--- src/rtl/uart_pkg.sv ---
// Shared definitions for the uart_tx arbiter: FSM state encoding and default requester count.
package uart_pkg;

    localparam int N_REQ_DEFAULT = 4;

    typedef logic [1:0] state_t;

    localparam state_t ST_IDLE    = 2'd0;
    localparam state_t ST_START   = 2'd1;
    localparam state_t ST_BUSY    = 2'd2;
    localparam state_t ST_RELEASE = 2'd3;

endpackage

--- src/rtl/rr_picker.sv ---
// Round-robin picker: first asserted request strictly after ptr, wrapping modulo N.
module rr_picker #(
    parameter int N  = 4,
    parameter int IW = 2
) (
    input  logic [N-1:0]  req,
    input  logic [IW-1:0] ptr,
    output logic [N-1:0]  winner,
    output logic [IW-1:0] idx,
    output logic          valid
);

    logic [IW-1:0] j;

    always_comb begin
        winner = '0;
        idx    = '0;
        valid  = 1'b0;
        j      = '0;
        for (int k = 1; k <= N; k++) begin
            j = IW'((int'(ptr) + k) % N);
            if (!valid && req[j]) begin
                valid     = 1'b1;
                winner[j] = 1'b1;
                idx       = j;
            end
        end
    end

endmodule

--- src/rtl/uart_tx_arbiter.sv ---
// Round-robin arbiter sharing one uart_tx among N_REQ requesters.
// Defining UART_ARB_TIMEOUT_EN adds a per-transfer abort after TIMEOUT_CYCLES clocks.
module uart_tx_arbiter
    import uart_pkg::*;
#(
    parameter int N_REQ          = N_REQ_DEFAULT,
    parameter int TIMEOUT_CYCLES = 2000000
) (
    input  logic               clk,
    input  logic               arst_n,
    input  logic [N_REQ-1:0]   req,
    input  logic [8*N_REQ-1:0] req_data,
    output logic [N_REQ-1:0]   grant,
    output logic [N_REQ-1:0]   done,
    output logic [N_REQ-1:0]   err,
    output logic               send,
    output logic [7:0]         data_out,
    input  logic               tx_active,
    input  logic               tx_done
);

    localparam int IW = $clog2(N_REQ);

    state_t           state_q, state_d;
    logic [N_REQ-1:0] grant_q, grant_d;
    logic [N_REQ-1:0] done_q, done_d;
    logic [IW-1:0]    idx_q, idx_d;
    logic [IW-1:0]    ptr_q, ptr_d;
    logic [7:0]       data_q, data_d;

    logic [N_REQ-1:0] pick_win;
    logic [IW-1:0]    pick_idx;
    logic             pick_valid;
    logic [7:0]       pick_data;

`ifdef UART_ARB_TIMEOUT_EN
    logic [N_REQ-1:0] err_q, err_d;
    logic [31:0]      cnt_q, cnt_d;
`endif

    rr_picker #(
        .N  (N_REQ),
        .IW (IW)
    ) u_picker (
        .req    (req),
        .ptr    (ptr_q),
        .winner (pick_win),
        .idx    (pick_idx),
        .valid  (pick_valid)
    );

    always_comb begin
        pick_data = '0;
        for (int i = 0; i < N_REQ; i++) begin
            if (pick_idx == IW'(i)) pick_data = req_data[8*i +: 8];
        end
    end

    always_comb begin
        state_d = state_q;
        grant_d = grant_q;
        idx_d   = idx_q;
        ptr_d   = ptr_q;
        data_d  = data_q;
        done_d  = '0;
`ifdef UART_ARB_TIMEOUT_EN
        err_d   = '0;
        cnt_d   = cnt_q;
`endif
        case (state_q)
            ST_IDLE: begin
                if (pick_valid) begin
                    grant_d = pick_win;
                    idx_d   = pick_idx;
                    data_d  = pick_data;
                    state_d = ST_START;
`ifdef UART_ARB_TIMEOUT_EN
                    cnt_d   = '0;
`endif
                end
            end
            // tx_done seen here is left over from an earlier frame and is ignored
            ST_START: begin
                if (tx_active) state_d = ST_BUSY;
            end
            ST_BUSY: begin
                if (tx_done) begin
                    done_d  = grant_q;
                    state_d = ST_RELEASE;
                end
            end
            ST_RELEASE: begin
                grant_d = '0;
                ptr_d   = idx_q;
                state_d = ST_IDLE;
            end
            default: state_d = ST_IDLE;
        endcase
`ifdef UART_ARB_TIMEOUT_EN
        // A genuine completion in the same cycle as expiry takes precedence over the abort
        if (state_q == ST_START || state_q == ST_BUSY) begin
            cnt_d = cnt_q + 32'd1;
            if (cnt_q == 32'(TIMEOUT_CYCLES - 1) && !(state_q == ST_BUSY && tx_done)) begin
                err_d   = grant_q;
                grant_d = '0;
                ptr_d   = idx_q;
                state_d = ST_IDLE;
            end
        end
`endif
    end

    always_ff @(posedge clk) begin
        if (!arst_n) begin
            state_q <= ST_IDLE;
            grant_q <= '0;
            done_q  <= '0;
            idx_q   <= '0;
            ptr_q   <= IW'(N_REQ - 1);
            data_q  <= '0;
`ifdef UART_ARB_TIMEOUT_EN
            err_q   <= '0;
            cnt_q   <= '0;
`endif
        end else begin
            state_q <= state_d;
            grant_q <= grant_d;
            done_q  <= done_d;
            idx_q   <= idx_d;
            ptr_q   <= ptr_d;
            data_q  <= data_d;
`ifdef UART_ARB_TIMEOUT_EN
            err_q   <= err_d;
            cnt_q   <= cnt_d;
`endif
        end
    end

    assign grant    = grant_q;
    assign done     = done_q;
    assign send     = (state_q == ST_START);
    assign data_out = data_q;
`ifdef UART_ARB_TIMEOUT_EN
    assign err      = err_q;
`else
    assign err      = '0;
`endif

endmodule

--- config.mk ---
export PLATFORM = ihp-sg13g2
export DESIGN_NAME = uart_tx_arbiter
export DESIGN_NICKNAME = d
export VERILOG_FILES = /design/src/rtl/uart_pkg.sv /design/src/rtl/rr_picker.sv /design/src/rtl/uart_tx_arbiter.sv
export SDC_FILE = /design/constraint.sdc
export NUM_CORES = 1
export LEC_CHECK = 0
export ABC_CLOCK_PERIOD_IN_PS = 1370
export BUFFER_PORTS_ARGS = -buffer_cell sg13g2_buf_4
export CAP_MARGIN = 40
export CORE_MARGIN = 35
export CORE_UTILIZATION = 49
export DETAILED_ROUTE_END_ITERATION = 7
export HOLD_SLACK_MARGIN = 0.05
export PLACE_DENSITY = 0.81
export SLEW_MARGIN = 20
export SYNTH_ARGS = -nofsm -noshare
export SYNTH_HDL_FRONTEND = slang
export SYNTH_SLANG_ARGS = --single-unit
--- constraint.sdc ---
create_clock -name clk -period 1.37 [get_ports clk]
set_input_delay 0.274 -clock clk [delete_from_list [all_inputs] [get_ports clk]]
set_output_delay 0.274 -clock clk [all_outputs]
set_load 0.05 [all_outputs]
; Word-level counts from Yosys, hierarchy flattened
; Index checks and enable logic that the tools add are counted.
[word_totals]
regBits = 22
wordCells = 85
[classes]
add_sub_neg = 4
magnitude_cmp = 8
eq_ne = 9
mux = 38
bitwise_logic = 3
n_reduce_logical = 17
[op_table]
columns = op, n
row1 = 8-bit two-way mux, 4
row2 = 4-bit two-way mux, 5
row3 = 2-bit two-way mux, 7
row4 = 2-bit by 3-bit less-than comparator with 1-bit output (second input constant), 4
row5 = 1-bit two-way mux, 12
row6 = 4-bit OR, 3
row7 = 1-bit binary-select mux with 2-bit select, 4
row8 = 1-bit demux with 2-bit select, 4
row9 = 2-bit == test (second input constant), 4
row10 = 2-bit by 1-bit greater-or-equal comparator with 1-bit output (second input constant), 4
row11 = 2-bit one-hot mux with 4 select lines, 1
row12 = 4-bit one-hot mux with 2 select lines, 1
row13 = 1-bit logical AND, 7
row14 = 3-bit AND reduction, 2
row15 = 2-bit by 1-bit adder with 2-bit output (second input constant), 2
row16 = 2-bit adder (second input constant), 2
row17 = 2-bit by 1-bit == test with 1-bit output (second input constant), 2
row18 = 2-bit zero test, 2
row19 = 2-bit inequality test (second input constant), 2
row20 = 2-bit AND reduction, 2
row21 = 1-bit zero test, 3
row22 = 2-bit by 1-bit inequality test with 1-bit output (second input constant), 1
row23 = 2-bit nonzero test, 1

; Longest topological paths before layout
; Gate-level depths: netlist of the first run.
[logic_depth]
word_depth = 18
depth_mapped = 7
mapped_depth_nobuf = 5

; By module
; A second synthesis of the first run with hierarchy kept.
[hier_totals]
hier_cells = 156
area_unflattened_um2 = 2710.7
[modules_own_cells]
columns = mod, n_inst, cells_per_inst, area_each_um2
row1 = uart_tx_arbiter, 1, 119, 2367.8
row2 = rr_picker, 1, 37, 342.9

; Worst setup path before layout of the first run
; No wires, ideal clock.
[synth_timing]
kind = input to register
start = in req[3]
end = reg data_q[7] (netlist: data_out[7])
setup_ps = 138
arrival_time_ps = 907
t_required_ps = 1232
path_slack_ps = 325
cell_stages = 6
cell_sequence = nor2b_1 o21ai_1 nand3_1 buf_4 mux2_1 a221oi_1
[synth_between]
elab_chain_len = 17
[synth_lines]
columns = element, line
row1 = start: declaration, uart_tx_arbiter.sv:11  ; input logic [N_REQ-1:0] req,
row2 = 1-bit binary-select mux with 2-bit select, rr_picker.sv:22  ; if (!valid && req[j]) begin
row3 = 1-bit two-way mux (not written as such), rr_picker.sv:22
row4 = 1-bit two-way mux, rr_picker.sv:22
row5 = 1-bit zero test, rr_picker.sv:22
row6 = 1-bit logical AND, rr_picker.sv:22
row7 = 1-bit two-way mux, rr_picker.sv:22
row8 = 1-bit zero test, rr_picker.sv:22
row9 = 1-bit logical AND, rr_picker.sv:22
row10 = 1-bit two-way mux, rr_picker.sv:22
row11 = 1-bit zero test, rr_picker.sv:22
row12 = 1-bit logical AND, rr_picker.sv:22
row13 = 2-bit two-way mux, rr_picker.sv:22
row14 = 2-bit zero test, uart_tx_arbiter.sv:55  ; if (pick_idx == IW'(i)) pick_data = req_data[8*i +: 8];
row15 = 8-bit two-way mux (4 in a row), uart_tx_arbiter.sv:55
row16 = end signal: assignment, uart_tx_arbiter.sv:131  ; data_q <= data_d;
row17 = end: declaration, uart_tx_arbiter.sv:29  ; logic [7:0] data_q, data_d;
; Several ways; a longest one is shown, not always the timed one. The select of a mux whose other input is x is not followed.
; A chain may end at the register's enable or synchronous reset.

; Worst setup path after layout of the first run
[layout_timing]
start = reg ptr_q[0]
end = reg data_q[4] (netlist: data_out[4])
[layout_between]
elab_chain_len = 18
[layout_lines]
columns = element, line
row1 = start: declaration, uart_tx_arbiter.sv:28  ; logic [IW-1:0] ptr_q, ptr_d;
row2 = start signal: assignment, uart_tx_arbiter.sv:119  ; ptr_q <= IW'(N_REQ - 1);
row3 = start signal: assignment, uart_tx_arbiter.sv:130  ; ptr_q <= ptr_d;
row4 = 2-bit by 1-bit adder with 2-bit output, rr_picker.sv:21  ; j = IW'((int'(ptr) + k) % N);
row5 = 1-bit binary-select mux with 2-bit select, rr_picker.sv:22
row6 = 1-bit two-way mux (not written as such), rr_picker.sv:22
row7 = 1-bit two-way mux, rr_picker.sv:22
row8 = 1-bit zero test, rr_picker.sv:22
row9 = 1-bit logical AND, rr_picker.sv:22
row10 = 1-bit two-way mux, rr_picker.sv:22
row11 = 1-bit zero test, rr_picker.sv:22
row12 = 1-bit logical AND, rr_picker.sv:22
row13 = 1-bit two-way mux, rr_picker.sv:22
row14 = 1-bit zero test, rr_picker.sv:22
row15 = 1-bit logical AND, rr_picker.sv:22
row16 = 2-bit two-way mux, rr_picker.sv:22
row17 = 2-bit zero test, uart_tx_arbiter.sv:55
row18 = 8-bit two-way mux (4 in a row), uart_tx_arbiter.sv:55
; Several ways; a longest one is shown, not always the timed one. The select of a mux whose other input is x is not followed.

==> results.ini, run 1 <==
[floorplanning]
die_area_mm2 = 0.01934
rows = 17
ios = 61
die_x_um = 139.1
core_mm2 = 0.004411
tap_cells = 0
die_h_um = 139.1
start_util_pct = 53.02

[setup_path]
r2r_start = ptr_q[0]$_SDFFE_PN1P_
cp.required_ps = 1430
crit_path_cell_trace = nor2b_1 -> o21ai_1 -> nand3_1 -> buf_4 -> buf_1 -> mux2_1 -> a221oi_1
worstPathArrival_ps = 1280
r2r-end = data_out[4]$_SDFFE_PN0P_
crit_path_max_incr_delay_ps = 230
critPathMaxFanout = 8
ff2ff_setup_slack_ps = 150
crit_slowest_cell = dfrbpq_1
reg2reg_depth = 7
cp-start-kind = flop
path_class = flop to flop
end_kind = flop

[yosys]
netlist_instances = 154
ys_ff_latch = 22
synth.avg_cell_area_um2 = 15.19
synth.top_cell.area_share_pct = 46.08
syn_area_mm2 = 0.002339
yosysTopAreaCell = dfrbpq_1
ys_types = 24
ys_seq_area_share_pct = 46.08
yosysWarnings = 1
synth.area.top_cells = dfrbpq_1, mux2_1, o21ai_1

[finish]
multi_input_area_mm2 = 0.001002
final_nets = 284
area_growth_pct = 44.92
final-seq-area_mm2 = 0.001078
layout-drive-gt1-share_pct = 27.46
n_antenna_cell = 0
fillCellCount = 214
fin_util_pct = 76.84

[clock_network]
cts_setup_buffers = 0
path_clk_slew_ps = 80
clock_latency_ps = 210
clk_path_buf_depth = 2
cts_resized = 0
cts_sinks = 22
cts_buffers = 5
cts_tree = built
cts_hold_buf = 0
root_buffer = buf_2
h-tree-depth = 2

[job]
maxCapViolCount = 0

[timing]
fin_crit_ps = 1223
hold_viol = 0
timing.fmax_ghz = 0.8175
drv_fanout = 0
period_share_pct = 89.28
drv_slew = 0
tns_ps = 0
clock_skew_ps = 15.54
slew_headroom_pct = 92.61
setup_viol = 0
rsz0062_at_grt = no
worst_pin_slew_ps = 185.2

[worst_hold_path]
min_to = data_out[5]$_SDFFE_PN0P_
hold-path-cell-count = 3
hp-class = input pin to flop
hold_start = req_data[13]

[global_route]
antenna_found_initial = 0
grt_pass1_wl_mm = 9.698
overflow = 0
grt.total_usage_pct = 4.582
grt_max_degree = 9
grt_pass1_vias = 1311

[status]
outcome = completed

[placement]
place_hpwl_mm = 5.712
port_buffers = 56
place_congestion = 0.5804

[power]
finalPower_mw = 1.590
p_per_area_mw_per_mm2 = 469.0
peakVddDrop_v = 0.01681
p_leak_nw = 87.09

[routing]
drt_iter0_markers = 95
dr.pass1.iters = 4
drcViolationCount = 0
wl_per_cell_um = 26.79
ant_nets = 0
via_per_inst = 5.168
vias = 1261
totalWireLength_mm = 6.536

## flip-flops by register name, summed over array words and instances (netlist names)
signal	count
grant	4
idx_q	2
done	4
data_out	8
state_q	2
ptr_q	2
## worst max path at each step
stage                               end  slack, ps             startpoint
2_1_floorplan  data_out[7]$_SDFFE_PN0P_        320                 req[3]
3_3_place_gp   data_out[2]$_SDFFE_PN0P_         90                 req[3]
3_5_place_dp   data_out[4]$_SDFFE_PN0P_          1                 req[3]
4_1_cts        data_out[4]$_SDFFE_PN0P_        150  ptr_q[0]$_SDFFE_PN1P_
5_1_grt        data_out[0]$_SDFFE_PN0P_         60  ptr_q[0]$_SDFFE_PN1P_
6_report       data_out[4]$_SDFFE_PN0P_        150  ptr_q[0]$_SDFFE_PN1P_
## stage by stage
step	instances	area [µm²]	hold WS [ps]	setup slack [ps]
6_report	244	3389	236.3	146.8
5_1_grt	244	3389	225.8	57.32
4_1_cts	244	3389	235.0	152.7
3_5_place_dp	237	3333	289.3	0.9522
3_3_place_gp	237	3333	282.2	94.33
2_1_floorplan	178	2513	285.9	324.8
## cell usage after synthesis
master    number
o21ai_1       15
buf_2          1
nor4_2         1
a221oi_1       9
nor3_1         4
tielo          1
inv_1         20
nand2_1       12
and3_1         2
buf_8          2
or3_1          1
nand2b_1       4
tiehi          1
buf_4          2
mux2_1         8
or2_1          1
nor2_1         9
nand3_1        6
a21oi_1       11
and2_1         6
a22oi_1        3
nor2b_1        6
buf_1          7
dfrbpq_1      22
## where the power goes
| group | internal (mW) | switching [mW] |
|---|---|---|
| combinational | 0.189 | 0.231 |
| clock | 0.0775 | 0.140 |
| sequential | 0.926 | 0.0263 |
| total | 1.19 | 0.397 |
## area by class of cell
class | count | share of cell area [%]
clock buffer | 5 | 1.338
tie | 26 | 5.567
timing repair buffer | 71 | 28.21
multi-input combinational | 98 | 29.55
sequential | 22 | 31.80
clock inverter | 2 | 0.3212
inverter | 20 | 3.212
## cells in the final DEF (no fill, tap or decap)
| master | n |
|---|---|
| a21oi_1 | 11 |
| a221oi_1 | 9 |
| a22oi_1 | 3 |
| and2_1 | 6 |
| and3_1 | 2 |
| buf_1 | 10 |
| buf_2 | 7 |
| buf_4 | 58 |
| buf_8 | 1 |
| dfrbpq_1 | 22 |
| inv_1 | 22 |
| mux2_1 | 8 |
| nand2_1 | 12 |
| nand2b_1 | 4 |
| nand3_1 | 6 |
| nor2_1 | 9 |
| nor2b_1 | 6 |
| nor3_1 | 4 |
| nor4_2 | 1 |
| o21ai_1 | 15 |
| or2_1 | 1 |
| or3_1 | 1 |
| tiehi | 22 |
| tielo | 4 |
## per-layer routing
metal	up-vias	wire [µm]	share of wire (%)	track usage, %
Metal5	-	0	0	0
Metal4	0	83	1.3	0
Metal3	28	3195	49	8.125
Metal2	546	3257	50	10.41
Metal1	687	-	-	-
## logic make-up after synthesis
group	Yosys count	share of synthesized area [%]
compound gates	38	17.06
mux	8	6.207
other cells	2	0.6207
flops	22	46.08
simple gates	52	19.55
buf+inv	32	10.47
## worst max-delay path, delay by kind of cell, from the launching register on
kind,cells,cell delay (ps)
AOI/OAI and AO/OA,2,250
buffers and inverters,2,240
DFF,1,230
muxes,1,180
and+or+nand+nor,2,160
Power figures use the tool's default switching activity.
==> run 2, diff against run 1 <==
- CORE_UTILIZATION: 49 -> 40
- PLACE_DENSITY: 0.81 -> 0.68
==> results.ini, run 2 (synthesized netlist as in run 1, its figures left out) <==
[status]
outcome = completed

[routing]
drcViolationCount = 0  ; unchanged
metal2_length_mm = 3.323  ; +2.0%
drt_iter0_markers = 67  ; -29%
wl_per_cell_um = 26.57  ; -0.82%
totalWireLength_mm = 6.456  ; -1.2%
dr_wl_metal4_um = 9  ; -89%
dr.pass1.iters = 4  ; unchanged
route.metal3.wl_mm = 3.123  ; -2.3%
via_per_inst = 5.000  ; -3.3%
ant_nets = 0  ; unchanged
vias = 1215  ; -3.6%

[timing]
setup_viol = 0  ; unchanged
worst_pin_slew_ps = 238.6  ; +53.36 ps
fin_crit_ps = 1244  ; +20.42 ps
rsz0062_at_grt = no
tns_ps = 0  ; unchanged
period_share_pct = 90.77  ; +1.5 points
drv_fanout = 0  ; unchanged
clock_skew_ps = 4.925  ; -10.62 ps
drv_slew = 0  ; unchanged
hold_viol = 0  ; unchanged
slew_headroom_pct = 90.49  ; -2.1 points
timing.fmax_ghz = 0.8041  ; -1.6%
setup_ws_ps = 126.4  ; -20.42 ps

[setup_path]
ff2ff_setup_slack_ps = 130  ; -20 ps
path_class = flop to flop
reg2reg_depth = 6  ; -1
r2r_start = ptr_q[0]$_SDFFE_PN1P_
cp.required_ps = 1420  ; about the same
cp-start-kind = flop
critPathMaxFanout = 8  ; unchanged
end_kind = flop
r2r-end = data_out[0]$_SDFFE_PN0P_
worstPathArrival_ps = 1300  ; +20 ps

[global_route]
grt_pass1_wl_mm = 9.561  ; -1.4%
overflow = 0  ; unchanged
grt.total_usage_pct = 4.057  ; -0.53 points
grt_max_degree = 9  ; unchanged
grt_pass1_vias = 1343  ; +2.4%
antenna_found_initial = 0  ; unchanged

[clock_network]
cts_sinks = 22  ; unchanged
clock_latency_ps = 190  ; -20 ps
cts_hold_buf = 0  ; unchanged
cts_buffers = 5  ; unchanged
cts_setup_buffers = 0  ; unchanged
cts_resized = 0  ; unchanged
clk_path_buf_depth = 2  ; unchanged
cts_tree = built
root_buffer = buf_4
h-tree-depth = 2  ; unchanged
path_clk_slew_ps = 50  ; -30 ps

[placement]
port_buffers = 56  ; unchanged
dpl_cell_area_mm2 = 0.003342  ; +0.27%
place_hpwl_mm = 5.626  ; -1.5%
place_congestion = 0.5591  ; -3.7%
preCtsSetupSlack_ps = 0.9860  ; +0.03375 ps

[worst_hold_path]
hp-class = input pin to flop
min_to = data_out[7]$_SDFFE_PN0P_
hold-path-cell-count = 3  ; unchanged
hold_start = req_data[15]

[power]
p_seq_share_pct = 57.6  ; -2.3 points
swShare_pct = 24.00  ; -0.99 points
p_leak_nw = 151.3  ; +74%
power.share.clock_pct = 17.1  ; +3.4 points
switching_power_mw = 0.3991  ; +0.47%
p_comb_share_pct = 25.4  ; -1.0 points
p_per_area_mw_per_mm2 = 485.5  ; +3.5%
peakVddDrop_v = 0.003655  ; -78%
intPower_mw = 1.264  ; +6.0%

[finish]
final_cell_area_mm2 = 0.003426  ; +1.1%
area_growth_pct = 46.47
fin_util_pct = 62.50  ; -14 points
largest_reg_flops = 8  ; unchanged
final_cell_mix = buf_4, inv_1, dfrbpq_1, tiehi, o21ai_1
layout-drive-gt1-share_pct = 27.98  ; +0.52 points
final-seq-area_mm2 = 0.001078  ; unchanged
final_nets = 283  ; -0.35%
final_common_cell = buf_4
n_antenna_cell = 0  ; unchanged
multi_input_area_mm2 = 0.001002  ; unchanged
fillCellCount = 294  ; +37%

[floorplanning]
start_util_pct = 42.67  ; -10 points
core_mm2 = 0.005481  ; +24%
ios = 61  ; unchanged
rows = 19  ; +2
die_area_mm2 = 0.02145  ; +11%
die_x_um = 146.5  ; +5.3%
tap_cells = 0  ; unchanged
die_h_um = 146.5  ; +5.3%

[job]
maxCapViolCount = 0  ; unchanged

run 2: cell count changes in the layout (fill, tap and decap cells not counted), sizes merged:
cell	previous run	this run
buf	76	75
run 2: cell type report:
class | instances | area share, %
multi-input combinational | 98 | 29.24
tie | 26 | 5.508
clock inverter | 2 | 0.3178
timing repair buffer | 70 | 28.18
clock buffer | 5 | 2.119
inverter | 20 | 3.178
sequential | 22 | 31.46
run 2: stage by stage:
| step | hold WS (ps) | power (mW) | cells |
|---|---|---|---|
| finish | 255.1 | 1.663 | 243 |
| global route | 245.3 | 1.732 | 243 |
| CTS | 251.7 | 1.676 | 243 |
| detailed placement | 282.0 | 1.390 | 236 |
| global placement | 281.5 | 1.382 | 236 |
| floorplan | 285.9 | 1.206 | 178 |
run 2: worst max-delay path by stage:
stage                               end  cells past startpoint                   from
3_3_place_gp   data_out[0]$_SDFFE_PN0P_                      7                 req[3]
5_1_grt        data_out[2]$_SDFFE_PN0P_                      6  ptr_q[0]$_SDFFE_PN1P_
4_1_cts        data_out[0]$_SDFFE_PN0P_                      6  ptr_q[0]$_SDFFE_PN1P_
2_1_floorplan  data_out[7]$_SDFFE_PN0P_                      6                 req[3]
6_report       data_out[0]$_SDFFE_PN0P_                      6  ptr_q[0]$_SDFFE_PN1P_
3_5_place_dp   data_out[0]$_SDFFE_PN0P_                      7                 req[1]
run 2: metal layers:
layer   GRT usage (%)  up-vias  part of all wire (%)
Metal1              -      684                     -
Metal2          9.109      528                    51
Metal3          7.281        3                    48
Metal4              0        0                  0.14
Metal5              0        -                     0
run 2: power by group through the flow:
stage / clock network, mW / logic (mW) / registers [mW]
2_1_floorplan: 0 / 0.176 / 1.03
3_3_place_gp: 0 / 0.416 / 0.966
3_5_place_dp: 0 / 0.422 / 0.968
4_1_cts: 0.296 / 0.424 / 0.957
5_1_grt: 0.318 / 0.454 / 0.961
6_report: 0.284 / 0.422 / 0.957
run 2: worst max-delay path: stages, from the launching register on:
cell and delay [ps]:
dfrbpq_1 240, nor2b_1 60, o21ai_1 140, nand3_1 260, buf_4 170, mux2_1 130
a221oi_1 120
==> run 3, diff against run 2 <==
- GPL_TIMING_DRIVEN: not set -> 0
==> results.ini, run 3 (synthesized netlist as in run 1, its figures left out) <==
[finish]
area_growth_pct = 48.18
final_cell_mix = buf_4, inv_1, dfrbpq_1, tiehi, o21ai_1
n_antenna_cell = 0  ; unchanged
fillCellCount = 294  ; unchanged
final_common_cell = buf_4
finalNonFillerCells = 248  ; +2.1%
final-seq-area_mm2 = 0.001078  ; unchanged
layout-drive-gt1-share_pct = 28.23  ; +0.24 points
multi_input_area_mm2 = 0.001002  ; unchanged
final_nets = 288  ; +1.8%
largest_reg_flops = 8  ; unchanged

[setup_path]
ff2ff_setup_slack_ps = 80  ; -50 ps
path_class = flop to flop
r2r-end = idx_q[1]$_SDFFE_PN0P_
r2r_start = state_q[1]$_SDFFE_PN0P_
end_kind = flop
cp-start-kind = flop
worstPathArrival_ps = 1360  ; +60 ps
cp.required_ps = 1440  ; +20 ps
critPathMaxFanout = 8  ; unchanged
reg2reg_depth = 8  ; +2

[floorplanning]
die_area_mm2 = 0.02145  ; unchanged
tap_cells = 0  ; unchanged
start_util_pct = 42.67  ; unchanged
core_mm2 = 0.005481  ; unchanged
die_h_um = 146.5  ; unchanged
rows = 19  ; unchanged
die_x_um = 146.5  ; unchanged
ios = 61  ; unchanged

[power]
finalPower_mw = 1.662  ; about the same
p_leak_nw = 149.6  ; -1.1%
peakVddDrop_v = 0.004365  ; +19%
p_per_area_mw_per_mm2 = 479.6  ; -1.2%

[routing]
totalWireLength_mm = 6.732  ; +4.3%
vias = 1270  ; +4.5%
drt_iter0_markers = 78  ; +16%
drcViolationCount = 0  ; unchanged
wl_per_cell_um = 27.15  ; +2.2%
via_per_inst = 5.121  ; +2.4%
ant_nets = 0  ; unchanged
dr.pass1.iters = 4  ; unchanged

[timing]
timing.fmax_ghz = 0.7759  ; -3.5%
period_share_pct = 94.08  ; +3.3 points
hold_viol = 0  ; unchanged
worst_pin_slew_ps = 199.4  ; -39.19 ps
drv_slew = 0  ; unchanged
clock_skew_ps = 4.815  ; -0.1108 ps
slew_headroom_pct = 92.05  ; +1.6 points
rsz0062_at_grt = no
setup_viol = 0  ; unchanged
fin_crit_ps = 1289  ; +45.26 ps
drv_fanout = 0  ; unchanged

[global_route]
antenna_found_initial = 0  ; unchanged
grt_pass1_vias = 1358  ; +1.1%
grt_max_degree = 9  ; unchanged
grt.total_usage_pct = 4.216  ; +0.16 points
grt_pass1_wl_mm = 9.763  ; +2.1%
overflow = 0  ; unchanged

[placement]
dp.cells = 241  ; +2.1%
place_hpwl_mm = 5.748  ; +2.2%
port_buffers = 56  ; unchanged
place_congestion = 0.5465  ; -2.3%

[clock_network]
cts_buffers = 5  ; unchanged
path_clk_slew_ps = 40  ; about the same
cts_hold_buf = 0  ; unchanged
h-tree-depth = 2  ; unchanged
clk_path_buf_depth = 2  ; unchanged
clock_latency_ps = 190  ; about the same
cts_tree = built
cts_sinks = 22  ; unchanged
root_buffer = buf_4

[worst_hold_path]
hold-path-cell-count = 3  ; unchanged
hp-class = input pin to flop
min_to = data_out[0]$_SDFFE_PN0P_
hold_start = req_data[8]

[job]
maxCapViolCount = 0  ; unchanged

[status]
outcome = completed

## run 3: cell count changes in the layout (fill, tap and decap cells not counted)
cell   previous run  this run
buf_1             8        11
buf_2             2         4
## run 3: through the flow
step	instance area (µm²)	setup TNS, ps	util [%]	setup WS (ps)	hold WS [ps]
after global placement	3326	0	60.68	118.2	280.2
after CTS	3460	0	63.12	9.079	249.2
final	3466	0	63.22	81.15	254.8
after floorplan	2513	0	-	324.8	285.9
after detailed placement	3377	-514.8	61.60	-75.91	281.7
after global routing	3466	0	63.22	25.55	242.8
## run 3: cell type report
class,instances,share of cell area (%)
plain buffers,12,3.927
clock buffers,5,2.094
clock inverters,2,0.3141
inverters,20,3.141
multi-input cells,98,28.90
flip-flops and latches,22,31.10
tie cells,26,5.445
repair buffers,63,25.08
## run 3: timing repair
action / CTS / global route
endpoints found under the setup margin: 0 / 9
resized for setup: 0 / 3
setup buffers: 0 / 0
## run 3: per-layer routing
metal / vias to the layer above / global-route usage [%] / wire length [µm]
Metal1: 693 / - / -
Metal5: - / 0 / 2
Metal4: 2 / 0.02042 / 157
Metal2: 550 / 9.252 / 3183
Metal3: 25 / 7.720 / 3389
## run 3: how the worst max path moves through the flow
stage                                 start                  endpoint  slack [ps]  depth (start not counted)
floorplan                            req[3]  data_out[7]$_SDFFE_PN0P_         320                          6
global placement                     req[3]  data_out[7]$_SDFFE_PN0P_         120                          7
detailed placement                   req[1]  data_out[1]$_SDFFE_PN0P_         -80                          8
CTS                 state_q[1]$_SDFFE_PN0P_     idx_q[1]$_SDFFE_PN0P_           9                          8
global route        state_q[1]$_SDFFE_PN0P_     idx_q[1]$_SDFFE_PN0P_          30                          8
finish              state_q[1]$_SDFFE_PN0P_     idx_q[1]$_SDFFE_PN0P_          80                          8
## run 3: worst max-delay path, cell delays in order (launching register included)
cell	delay, ps
dfrbpq_1	180
buf_4	70
buf_1	130
or3_1	230
nor3_1	170
buf_2	140
buf_2	140
a21oi_1	50
nor2_1	60
## run 3: where the power goes
part	internal, mW	switching (mW)	total (mW)
sequential	0.931	0.0234	0.955
combinational	0.190	0.235	0.426
clock	0.139	0.143	0.281
